File: config.mk
export PLATFORM = asap7
export DESIGN_NAME = icache_dm_2word
export DESIGN_NICKNAME = d
export VERILOG_FILES = /design/src/rtl/icache_dm_2word.sv
export SDC_FILE = /design/constraint.sdc
export NUM_CORES = 1
export LEC_CHECK = 0
export BUFFER_PORTS_ARGS = -buffer_cell BUFx3_ASAP7_75t_R
export CAP_MARGIN = 20
export CORE_AREA = 1.2 1.2 33.6 33.8
export CORNER = WC
export CTS_CLUSTER_DIAMETER = 40
export DETAILED_ROUTE_END_ITERATION = 12
export DIE_AREA = 0 0 34.8 35
export MAX_ROUTING_LAYER = M5
export PLACE_DENSITY = 0.75
export SYNTH_ARGS = -nofsm -noshare
export SYNTH_HDL_FRONTEND = slang
export SYNTH_SLANG_ARGS = --single-unit
File: constraint.sdc
# times in ps, capacitances in fF
create_clock -name CLK -period 2380 [get_ports CLK]
set_input_delay 476 -clock CLK [delete_from_list [all_inputs] [get_ports CLK]]
set_output_delay 476 -clock CLK [all_outputs]
set_load 1 [all_outputs]
File: src/rtl/icache_dm_2word.sv
// icache_dm_2word: direct-mapped instruction cache with 2-word (8-byte) lines.
// A lookup hit returns the selected word combinationally in the same cycle.
// A miss stalls fetch. It reads one 64-bit block from main memory over a fixed
// latency, writes that block into the indexed line, and then replays the lookup.
module icache_dm_2word #(
    parameter int NUM_LINES    = 8,
    parameter int MISS_LATENCY = 4
) (
    input  logic        CLK,
    input  logic        RESET,
    input  logic [31:0] PC,
    input  logic        Req,
    output logic [31:0] Inst,
    output logic        Stall,
    output logic        Access_MM,
    output logic [31:0] PC_MM,
    input  logic [63:0] Data_MM,
    output logic [31:0] Hit_Count,
    output logic [31:0] Miss_Count
);

    localparam int IDX = $clog2(NUM_LINES);
    localparam int TW  = 29 - IDX;
    localparam int CW  = (MISS_LATENCY > 1) ? $clog2(MISS_LATENCY) : 1;
    localparam logic [CW-1:0] LAT_LAST = CW'(MISS_LATENCY - 1);

    typedef enum logic [1:0] {S_LOOKUP, S_FETCH, S_FILL} state_t;

    state_t          state_q, state_d;
    logic [28:0]     miss_blk_q, miss_blk_d;   // miss_pc[31:3]
    logic [CW-1:0]   lat_q, lat_d;
    logic [31:0]     hit_cnt_q, hit_cnt_d;
    logic [31:0]     miss_cnt_q, miss_cnt_d;

    // Line storage. Only the valid bits are reset. Tags and data are meaningless
    // until the valid bit of their line is set.
    logic            valid_q   [NUM_LINES];
    logic [TW-1:0]   tag_q     [NUM_LINES];
    logic [31:0]     data_hi_q [NUM_LINES];
    logic [31:0]     data_lo_q [NUM_LINES];

    logic [TW-1:0]   pc_tag;
    logic [IDX-1:0]  pc_idx;
    logic            pc_off;
    logic [TW-1:0]   miss_tag;
    logic [IDX-1:0]  miss_idx;
    logic            lookup_hit;
    logic            fill_en;
    logic            unused_pc_bits;

    assign pc_tag         = PC[31:3+IDX];
    assign pc_idx         = PC[3+IDX-1:3];
    assign pc_off         = PC[2];
    assign miss_tag       = miss_blk_q[28:IDX];
    assign miss_idx       = miss_blk_q[IDX-1:0];
    assign unused_pc_bits = ^PC[1:0];

    // The read is combinational so that a hit delivers in the same cycle.
    assign lookup_hit = valid_q[pc_idx] && (tag_q[pc_idx] == pc_tag);
    assign fill_en    = (state_q == S_FETCH) && (lat_q == LAT_LAST);

    assign Hit_Count  = hit_cnt_q;
    assign Miss_Count = miss_cnt_q;

    // Per-line valid bits: cleared by reset and set when the refill completes.
    genvar gi;
    generate
        for (gi = 0; gi < NUM_LINES; gi++) begin : g_valid
            always_ff @(posedge CLK or posedge RESET) begin
                if (RESET)
                    valid_q[gi] <= 1'b0;
                else if (fill_en && (miss_idx == IDX'(gi)))
                    valid_q[gi] <= 1'b1;
            end
        end
    endgenerate

    // Tag and data write at the final FETCH edge. This is gated by state_q, so a
    // reset discards the write.
    always_ff @(posedge CLK) begin
        if (fill_en) begin
            tag_q[miss_idx]     <= miss_tag;
            data_hi_q[miss_idx] <= Data_MM[63:32];
            data_lo_q[miss_idx] <= Data_MM[31:0];
        end
    end

    // State, miss address, latency counter and performance counters.
    always_ff @(posedge CLK or posedge RESET) begin
        if (RESET) begin
            state_q    <= S_LOOKUP;
            miss_blk_q <= '0;
            lat_q      <= '0;
            hit_cnt_q  <= '0;
            miss_cnt_q <= '0;
        end else begin
            state_q    <= state_d;
            miss_blk_q <= miss_blk_d;
            lat_q      <= lat_d;
            hit_cnt_q  <= hit_cnt_d;
            miss_cnt_q <= miss_cnt_d;
        end
    end

    // Next-state and output decode.
    always_comb begin
        state_d    = state_q;
        miss_blk_d = miss_blk_q;
        lat_d      = lat_q;
        hit_cnt_d  = hit_cnt_q;
        miss_cnt_d = miss_cnt_q;
        Inst       = 32'h0;
        Stall      = 1'b0;
        Access_MM  = 1'b0;
        PC_MM      = 32'h0;
        case (state_q)
            S_LOOKUP: begin
                if (Req) begin
                    if (lookup_hit) begin
                        Inst      = pc_off ? data_lo_q[pc_idx] : data_hi_q[pc_idx];
                        hit_cnt_d = hit_cnt_q + 32'd1;
                    end else begin
                        Stall      = 1'b1;
                        miss_blk_d = PC[31:3];
                        lat_d      = '0;
                        miss_cnt_d = miss_cnt_q + 32'd1;
                        state_d    = S_FETCH;
                    end
                end
            end
            S_FETCH: begin
                Access_MM = 1'b1;
                PC_MM     = {miss_blk_q, 3'b000};
                Stall     = 1'b1;
                lat_d     = lat_q + 1'b1;
                if (fill_en)
                    state_d = S_FILL;
            end
            S_FILL: begin
                Stall   = 1'b1;
                state_d = S_LOOKUP;
            end
            default: state_d = S_LOOKUP;
        endcase
    end

endmodule

==> metrics.txt, run 1 <==
status finished clean; DRT Pass-1 Iters 6; Num CTS Buffers 47; routed length per instance 2.58 um; detailed placer's ending HPWL 7590 um; Clk pwr share 20.4%; f_max 0.510 GHz; largest net degree at the start of global routing 96; vias in the first global route 34030; CTS root buf BUFx8; drt drc 0; die height 35 um; Clock Skew 20.6 ps; grt total ovfl 0; Worst Max-Slew Pin Slew 268 ps; Req. time, crit path 1904 ps; Sink Count 825; Synth-to-Final Area Change 6.14%; final instance area 608 um^2; synthesized cell area 573 um^2; Sw Share 28.6%; Longest Clk Path Bufs 3; switching power 364 uW; Post-Syn Instances 4504; syn avg cell area 0.127 um^2; Yosys reg bits 825; Cell Pwr Density 2090 mW/mm^2; die area 0.00122 mm^2; top cell type's share of synthesized area 36.6%; most common cell after layout, fill and taps aside DFFHQNx1; GRT Total Usage 15.8%; synth warn 1; htree depth 2; TritonCTS clock tree built; cell-internal power 903 uW; port bufs 223; largest cells by area after synthesis DFFHQNx1, AO21x1, NAND2x1; GP Congestion 0.614; Gate power share 31.5%; relative slew slack 16.2%; worst hold path class flip-flop to flip-flop; Worst Setup Start Kind input pin; Slew Viols, Final 0; critical path capture point type primary output; post-synth top area cell DFFHQNx1; internal reg-to-reg setup slack 1498 ps; final hold violations 0; Vias 38981; final antenna-violating net count 0; Period minus WS final 1959 ps; Setup Fix Bufs, Post-CTS 0; Arr. time, crit path 1483 ps; DR iter-0 viols 957; M2 Routed Length 4870 um; cts hold-fix bufs 0; nets 4685; cell row count 120; critical path class input pin to primary output; Clock Latency Late Sink 156 ps; first-pass GRT wire length 19000 um; Max IR drop VDD 1.30 mV; Static Leak 7.54 uW; async set or reset register ratio after synthesis 12.7%; Seq/Total Area, Yosys 43.6%; # IOs 229; ANT cells 0; Core Area 0.00105 mm^2; M4 wire len 1280 um; Routed WL 12700 um; Reg clk slew, reported paths 24 ps; WL M3 6140 um; max_cap viols 0; top_reg_cell synth DFFHQNx1; CP Max Fanout 45; crit share post-route 82.3%; initial core utilization 54.7%; most frequent cells in the layout DFFHQNx1, AO21x1, NAND2x1; share of power burned in registers 48.1%; Sum Neg Setup Slack 0 ps; Setup Viol. Count Final 0; Post-DP Area 587 um^2; vias per cell 7.91; count of cells resized by post-cts repair 0; RSZ-0062 raised after global routing false; library cells used by synthesis 38; share of cells above drive strength 1 29.7%; die width 34.8 um
[critical path: stages]
cell     delay [ps]
BUFx4            76
INVx4            95
AND2x2          125
OA211x2          98
OR4x1            71
XOR2x2           49
OR5x1            77
OR5x1           140
NOR2x2          133
OA21x2           74
BUFx3            30
[stage by stage]
stage	utilization [%]	worst slack [ps]	cells	power, uW	hold WS, ps
detailed placement	56.0	432	4838	1020	80.6
global placement	56.0	440	4838	1020	81.2
finish	58.1	421	4926	1270	81.5
floorplan	-	791	4610	961	78.2
global route	58.1	400	4926	1310	83.5
CTS	58.1	432	4926	1270	81.1
[cells in the mapped netlist (16+ instances only)]
| cell type | n |
|---|---|
| NOR2x1 | 339 |
| XNOR2x2 | 56 |
| BUFx2 | 332 |
| OA21x2 | 293 |
| AOI21x1 | 23 |
| AND4x1 | 21 |
| AO21x1 | 688 |
| OAI21x1 | 22 |
| AO33x2 | 16 |
| OR3x1 | 111 |
| OR5x1 | 16 |
| OA211x2 | 325 |
| DFFASRHQNx1 | 105 |
| AND2x2 | 275 |
| AND3x1 | 65 |
| OR2x2 | 29 |
| DFFHQNx1 | 720 |
| NAND2x1 | 512 |
| INVx1 | 443 |
| OR4x1 | 22 |
[metal layers]
metal  vias to the layer above  share of wire, %  GRT usage [%]
M4                         253                10           2.54
M5                           0               3.4           2.79
M6                           0                 0              -
M2                       21629                38           28.8
M1                       14998                 -              -
M7                           -                 0              -
M3                        2101                48           24.9
[cell type report]
type / count / area [um^2]
Clock inverter: 12 / 1.92
Timing Repair Buffer: 270 / 24.9
Sequential cell: 825 / 250
Fill cell: 5584 / 440
Tie cell: 108 / 4.72
Clock buffer: 76 / 20.0
Tap cell: 301 / 8.78
Inverter: 443 / 19.6
Multi-Input combinational cell: 2891 / 279
[final timing paths]
kind,from,end,cells past startpoint
worst max-delay path,PC[5],Inst[27],11
worst min-delay path,valid_q[3],valid_q[3],1
worst max register to register,lat_q[0],data_hi_q[1][1],8
worst min register to register,valid_q[3],valid_q[3],1
max in group asynchronous,RESET,valid_q[4],3
min in group asynchronous,RESET,Miss_Count[13],2
[cells by family (layout without fill, tap and decap cells)]
kind of cell    count (synthesis)  after routing  synth area share [%]
other cells                     2            108                0.0153
xor+xnor                       69             69                  1.95
buf+inv                       786            801                  7.79
compound gates               1400           1400                  24.5
flops                         825            825                  43.6
simple gates                 1422           1422                  22.2
[registers in the layout, indices dropped and copies added (netlist names)]
name / count
data_hi_q: 256
data_lo_q: 256
tag_q: 208
Hit_Count: 32
Miss_Count: 32
miss_blk_q: 29
valid_q: 8
lat_q: 2
state_q: 2
[power by group through the flow]
stage	clock, uW	combinational [uW]	sequential, uW
global placement	0	395	623
finish	260	401	613
CTS	261	400	613
global route	271	421	619
floorplan	0	345	616
detailed placement	0	398	624
No activity file was read; power rests on OpenSTA's default activity.
==> run 2: changes to the inputs <==
ABC_AREA = 1   (was not set)
CORE_AREA = 1.2 1.2 34.3 34.5   (was 1.2 1.2 33.6 33.8)
DIE_AREA = 0 0 35.5 35.7   (was 0 0 34.8 35)
PLACE_DENSITY = 0.74   (was 0.75)
clock period = 1840 ps   (was 2380 ps; I/O delays follow)
==> metrics.txt, run 2 <==
max_cap viols 0 (unchanged); critical path class input pin to primary output; Req. time, crit path 1472 ps (-432 ps); f_max 0.613 GHz; Place WS 255 ps (-178 ps); top cell type's share of synthesized area 35.2% (-1.5 points); routed length per instance 2.43 um (-5.9%); Vias 39437 (+1.2%); Sum Neg Setup Slack 0 ps (unchanged); die height 35.7 um (+2.0%); Longest Clk Path Bufs 3 (unchanged); critical path capture point type primary output; DR iter-0 viols 921 (-3.8%); Setup Fix Bufs, Post-CTS 0 (unchanged); GP Congestion 0.598 (-2.5%); most frequent cells in the layout AO21x1, NOR2x1, DFFHQNx1; Num CTS Buffers 46 (-2.1%); Reg-to-Reg Start tag_q[4][15]; initial core utilization 54.9% (+0.16 points); Worst Setup Start Kind input pin; grt total ovfl 0 (unchanged); Routed WL 12300 um (-3.3%); crit path buf inv count 5 (+2); top_reg_cell synth DFFHQNx1; relative slew slack 12.4% (-3.7 points); Arr. time, crit path 1264 ps (-220 ps); Layout Cells excl Fill 5064 (+2.8%); Cell Pwr Density 2710 mW/mm^2 (+30%); Largest delay share family, worst path buffers and inverters; Setup Viol. Count Final 0 (unchanged); share of cells above drive strength 1 11.5% (-18 points); Post-Syn Instances 4639 (+3.0%); nets 4821 (+2.9%); syn avg cell area 0.129 um^2 (+1.1%); Setup WS post-layout 208 ps (-212 ps); worst hold path class flip-flop to flip-flop; most common cell after layout, fill and taps aside AO21x1; M2 usage 28.4% (-0.41 points); critical path, cell by cell BUFx12, BUFx3, BUFx3, OAI21x1, NOR2x1, OAI21x1, NAND2x1, AOI21x1, NAND2x1, NOR2x1, NAND3x2, NOR2x2, BUFx3, AND3x1, BUFx3; Inst Count DP 4980 (+2.9%); die width 35.5 um (+2.0%); Critical Path Most Common Cell BUFx3; top-count cell post-synth AO21x1; worst stage delay on the critical path 139 ps (about the same); Max IR drop VDD 1.12 mV (-14%); filler cell count in the final layout 5731 (+2.6%); CTS root buf BUFx8; CP max stage cell BUFx3; hold path startpoint Hit_Count[22]; leading registers by flop count data_hi_q: 256 flops, data_lo_q: 256 flops, tag_q: 208 flops; vias in the first global route 35198 (+3.4%); final antenna-violating net count 0 (unchanged); Static Leak 7.20 uW (-4.5%); CP startpoint PC[3]; drt drc 0 (unchanged); post-synth top area cell DFFHQNx1; Synth top cells by count AO21x1, NOR2x1, DFFHQNx1, BUFx2, OAI21x1; library cells used by synthesis 39 (+2.6%); crit share post-route 88.7%; Core Area 0.00109 mm^2 (+3.9%); Sink Count 825 (unchanged); global route hottest layer M2; die area 0.00127 mm^2 (+4.1%); GRT M4 Usage 1.82% (-0.72 points); ANT cells 0 (unchanged); synth warn 1 (unchanged); CP Max Fanout 44 (-2.2%); Clock Latency Late Sink 151 ps (-5 ps); Reg clk slew, reported paths 22 ps (-2 ps); Slew Viols, Final 0 (unchanged); htree depth 2 (unchanged); GRT Total Usage 14.9% (-0.88 points); detailed placer's ending HPWL 7300 um (-3.8%); async set or reset register ratio after synthesis 12.7% (unchanged); TritonCTS clock tree built; first-pass GRT wire length 19100 um (+0.40%); Global Route M3 Usage 23.3% (-1.6 points); # IOs 229 (unchanged); synthesized cell area 597 um^2 (+4.2%); cell row count 122 (+1.7%); Clock Skew 18.0 ps (-2.64 ps); Synth-to-Final Area Change 5.37%; cts hold-fix bufs 0 (unchanged); vias per cell 7.79 (-1.6%); Worst Max-Slew Pin Slew 280 ps (+12.0 ps); port bufs 223 (unchanged); largest net degree at the start of global routing 137 (+43%); Yosys reg bits 825 (unchanged); Pwr Total 1710 uW (+34%); status finished clean; largest cells by area after synthesis DFFHQNx1, AO21x1, NOR2x1; final hold violations 0 (unchanged); DRT Pass-1 Iters 4 (-2); Period minus WS final 1632 ps; Seq/Total Area, Yosys 41.8% (-1.7 points); RSZ-0062 raised after global routing false; count of cells resized by post-cts repair 0 (unchanged)
[run 2: cell count changes after synthesis, sizes merged, moves of 76 or more]
cell / change
AND2: -214
NOR2: +586
OAI21: +241
NAND2: -286
OA21: -245
OA211: -325
AOI21: +204
INV: -209
NAND3: +76
AO21: +422
[run 2: routing by layer]
metal | routed length, um | vias up
M7 | 0 | -
M6 | 0 | 0
M5 | 321 | 0
M4 | 1020 | 221
M3 | 5920 | 1814
M2 | 5040 | 21959
M1 | - | 15443
[run 2: logic make-up (layout without fill, tap and decap cells)]
| group | Yosys count | in the layout | synth area share [%] |
|---|---|---|---|
| AO/OA/AOI/OAI | 1683 | 1683 | 27.4 |
| XOR/XNOR | 58 | 58 | 1.56 |
| buffers and inverters | 588 | 601 | 6.39 |
| flip-flops | 825 | 825 | 41.8 |
| other | 2 | 108 | 0.0146 |
| AND/OR/NAND/NOR | 1483 | 1483 | 22.8 |
[run 2: worst paths after layout]
kind	slack, ps	cells after the start	to
hold / removal	83	1	Hit_Count[22]
setup reg to reg	941	16	Hit_Count[21]
max in group asynchronous	1361	3	miss_blk_q[14]
hold reg to reg	83	1	Hit_Count[22]
min in group asynchronous	251	2	Hit_Count[26]
setup / recovery	208	15	Inst[30]
[run 2: metrics by stage]
| step | util [%] | area [um^2] | hold slack [ps] |
|---|---|---|---|
| after floorplan | - | 602 | 79.5 |
| after global placement | 56.0 | 609 | 81.7 |
| after detailed placement | 56.0 | 609 | 82.9 |
| after CTS | 57.8 | 629 | 83.3 |
| after global routing | 57.8 | 629 | 84.3 |
| final | 57.8 | 629 | 83.0 |
[run 2: cell type report]
class / instances / area, um^2 / share of cell area [%]
Multi-Input combinational cell: 3224 / 309 / 49.1
Clock buffer: 73 / 18.2 / 2.89
Tap cell: 306 / 8.92 / 1.42
Timing Repair Buffer: 283 / 26.2 / 4.16
Sequential cell: 825 / 250 / 39.7
Clock inverter: 11 / 1.74 / 0.276
Tie cell: 108 / 4.72 / 0.751
Inverter: 234 / 10.6 / 1.68
[run 2: report_power, final]
group	internal, uW	total (uW)	switching [uW]
Combinational	290	535	240
Clock	164	311	147
Sequential	731	860	127
Total	1190	1710	514
==> run 3: changes to the inputs <==
ABC_AREA = 0   (was 1)
CORE_AREA = 1.2 1.2 33.6 33.8   (was 1.2 1.2 34.3 34.5)
DIE_AREA = 0 0 34.8 35   (was 0 0 35.5 35.7)
PLACE_DENSITY = 0.75   (was 0.74)
clock period = 1620 ps   (was 1840 ps; I/O delays follow)
==> metrics.txt, run 3 (synthesis gave the netlist of run 1 again) <==
die width 34.8 um (-2.0%); Clock Skew 20.4 ps (+2.45 ps); GRT Total Usage 15.9% (+0.98 points); # IOs 229 (unchanged); initial core utilization 54.7% (-0.16 points); RSZ-0062 raised after global routing false; routed length per instance 2.59 um (+6.7%); Num CTS Buffers 47 (+2.2%); Static Leak 7.54 uW (+4.7%); Synth-to-Final Area Change 6.14%; Layout Cells excl Fill 4936 (-2.5%); cts hold-fix bufs 0 (unchanged); CP Max Fanout 82 (+86%); share of cells above drive strength 1 29.8% (+18 points); GP Congestion 0.605 (+1.2%); Reg-to-Reg Start tag_q[3][25]; Cell Pwr Density 3050 mW/mm^2 (+13%); grt total ovfl 0 (unchanged); Worst Max-Slew Pin Slew 308 ps (+28.0 ps); TritonCTS clock tree built; filler cell count in the final layout 5457 (-4.8%); Arr. time, crit path 1171 ps (-92 ps); largest net degree at the start of global routing 92 (-33%); most frequent cells in the layout DFFHQNx1, AO21x1, NAND2x1; final antenna-violating net count 0 (unchanged); M4 wire len 1310 um (+28%); vias in the first global route 34098 (-3.1%); R2R cell count 10 (-6); vias per cell 7.95 (+2.0%); max_cap viols 0 (unchanged); CP startpoint PC[4]; DRT Pass-1 Iters 4 (unchanged); WL M3 6200 um (+4.7%); port bufs 223 (unchanged); Vias 39223 (-0.54%); detailed placer's ending HPWL 7690 um (+5.4%); r2r endpoint Hit_Count[5]; internal reg-to-reg setup slack 716 ps (-225 ps); CTS root buf BUFx8; Inst Count DP 4849 (-2.6%); count of cells resized by post-cts repair 0 (unchanged); worst hold path class flip-flop to flip-flop; Clock Latency Late Sink 154 ps (+4 ps); WHS Path Cells 1 (unchanged); leading registers by flop count data_hi_q: 256 flops, data_lo_q: 256 flops, tag_q: 208 flops; cell row count 120 (-1.6%); critical path capture point type primary output; Slew Viols, Final 0 (unchanged); htree depth 2 (unchanged); f_max 0.669 GHz; Setup Viol. Count Final 0 (unchanged); Sum Neg Setup Slack 0 ps (unchanged); Routed WL 12800 um (+4.0%); Longest Clk Path Bufs 3 (unchanged); ANT cells 0 (unchanged); Sink Count 825 (unchanged); Req. time, crit path 1296 ps (-176 ps); die height 35 um (-2.0%); drt drc 0 (unchanged); Core Area 0.00105 mm^2 (-3.7%); Max IR drop VDD 1.98 mV (+78%); critical path class input pin to primary output; DR iter-0 viols 911 (-1.1%); M2 Routed Length 4880 um (-3.2%); first-pass GRT wire length 19100 um (+0.27%); Period minus WS final 1495 ps; Worst Setup Start Kind input pin; hold path startpoint valid_q[6]; most common cell after layout, fill and taps aside DFFHQNx1; Setup Fix Bufs, Post-CTS 0 (unchanged); crit share post-route 92.3%; die area 0.00122 mm^2 (-3.9%); relative slew slack 3.70% (-8.7 points); Layout Utilization 58.1% (+0.26 points); Reg clk slew, reported paths 27 ps (+5 ps); final hold violations 0 (unchanged); status finished clean; nets 4696 (-2.6%); hold slack 81.7 ps (-1.32 ps); hold path endpoint valid_q[6]
[run 3: cell types whose count changed in the layout (fill, tap and decap cells not counted), sizes merged, moves of 37 or more]
cell	delta
NOR2	-586
AO21	-422
OA211	+325
NAND2	+286
OA21	+245
OAI21	-241
INV	+217
AND2	+214
AOI21	-204
NAND3	-76
XNOR2	+61
XOR2	-50
OR3	+43
AND3	-37
[run 3: how the worst max path moves through the flow]
stage                           to  slack [ps]  cells after the start
after detailed placement  Inst[31]         136                     14
after global placement    Inst[31]         139                     14
after global routing      Inst[31]         103                     14
after floorplan           Inst[10]         335                     14
after CTS                 Inst[31]         137                     14
final                     Inst[31]         125                     13
[run 3: area by class of cell]
class	instances	area, um^2	share of cell area (%)
Multi-Input combinational cell	2891	279	45.8
Sequential cell	825	250	41.0
Timing Repair Buffer	281	25.8	4.24
Inverter	443	19.6	3.22
Clock buffer	69	18.9	3.11
Tap cell	301	8.78	1.44
Tie cell	108	4.72	0.776
Clock inverter	18	2.19	0.359
[run 3: metrics by stage]
step / setup slack [ps] / cell area [um^2] / total power (uW)
2_1_floorplan: 335 / 578 / 1410
3_3_place_gp: 139 / 587 / 1490
3_5_place_dp: 136 / 587 / 1500
4_1_cts: 137 / 609 / 1860
5_1_grt: 103 / 609 / 1910
6_report: 125 / 609 / 1860
[run 3: critical path, stage by stage]
cell and delay [ps]:
BUFx12 53, INVx4 116, BUFx3 81, NAND2x1 19, AO33x2 63, OR3x1 48
XOR2x2 51, OR5x1 60, OR5x1 96, NOR2x2 67, BUFx6f 60, OA21x2 43
BUFx3 28
[run 3: power breakdown]
group	internal, uW	leakage, uW	switching (uW)	total [uW]
registers	787	2.37	109	899
logic	330	4.73	253	588
clock network	199	0.439	172	371
total	1320	7.54	534	1860
[run 3: per-layer routing]
metal / GRT usage, % / part of all wire, % / up-vias
M4: 2.55 / 10 / 242
M1: - / - / 15020
M2: 29.0 / 38 / 21766
M3: 25.0 / 48 / 2195
M7: - / 0 / -
M5: 2.81 / 3.2 / 0
M6: - / 0 / 0
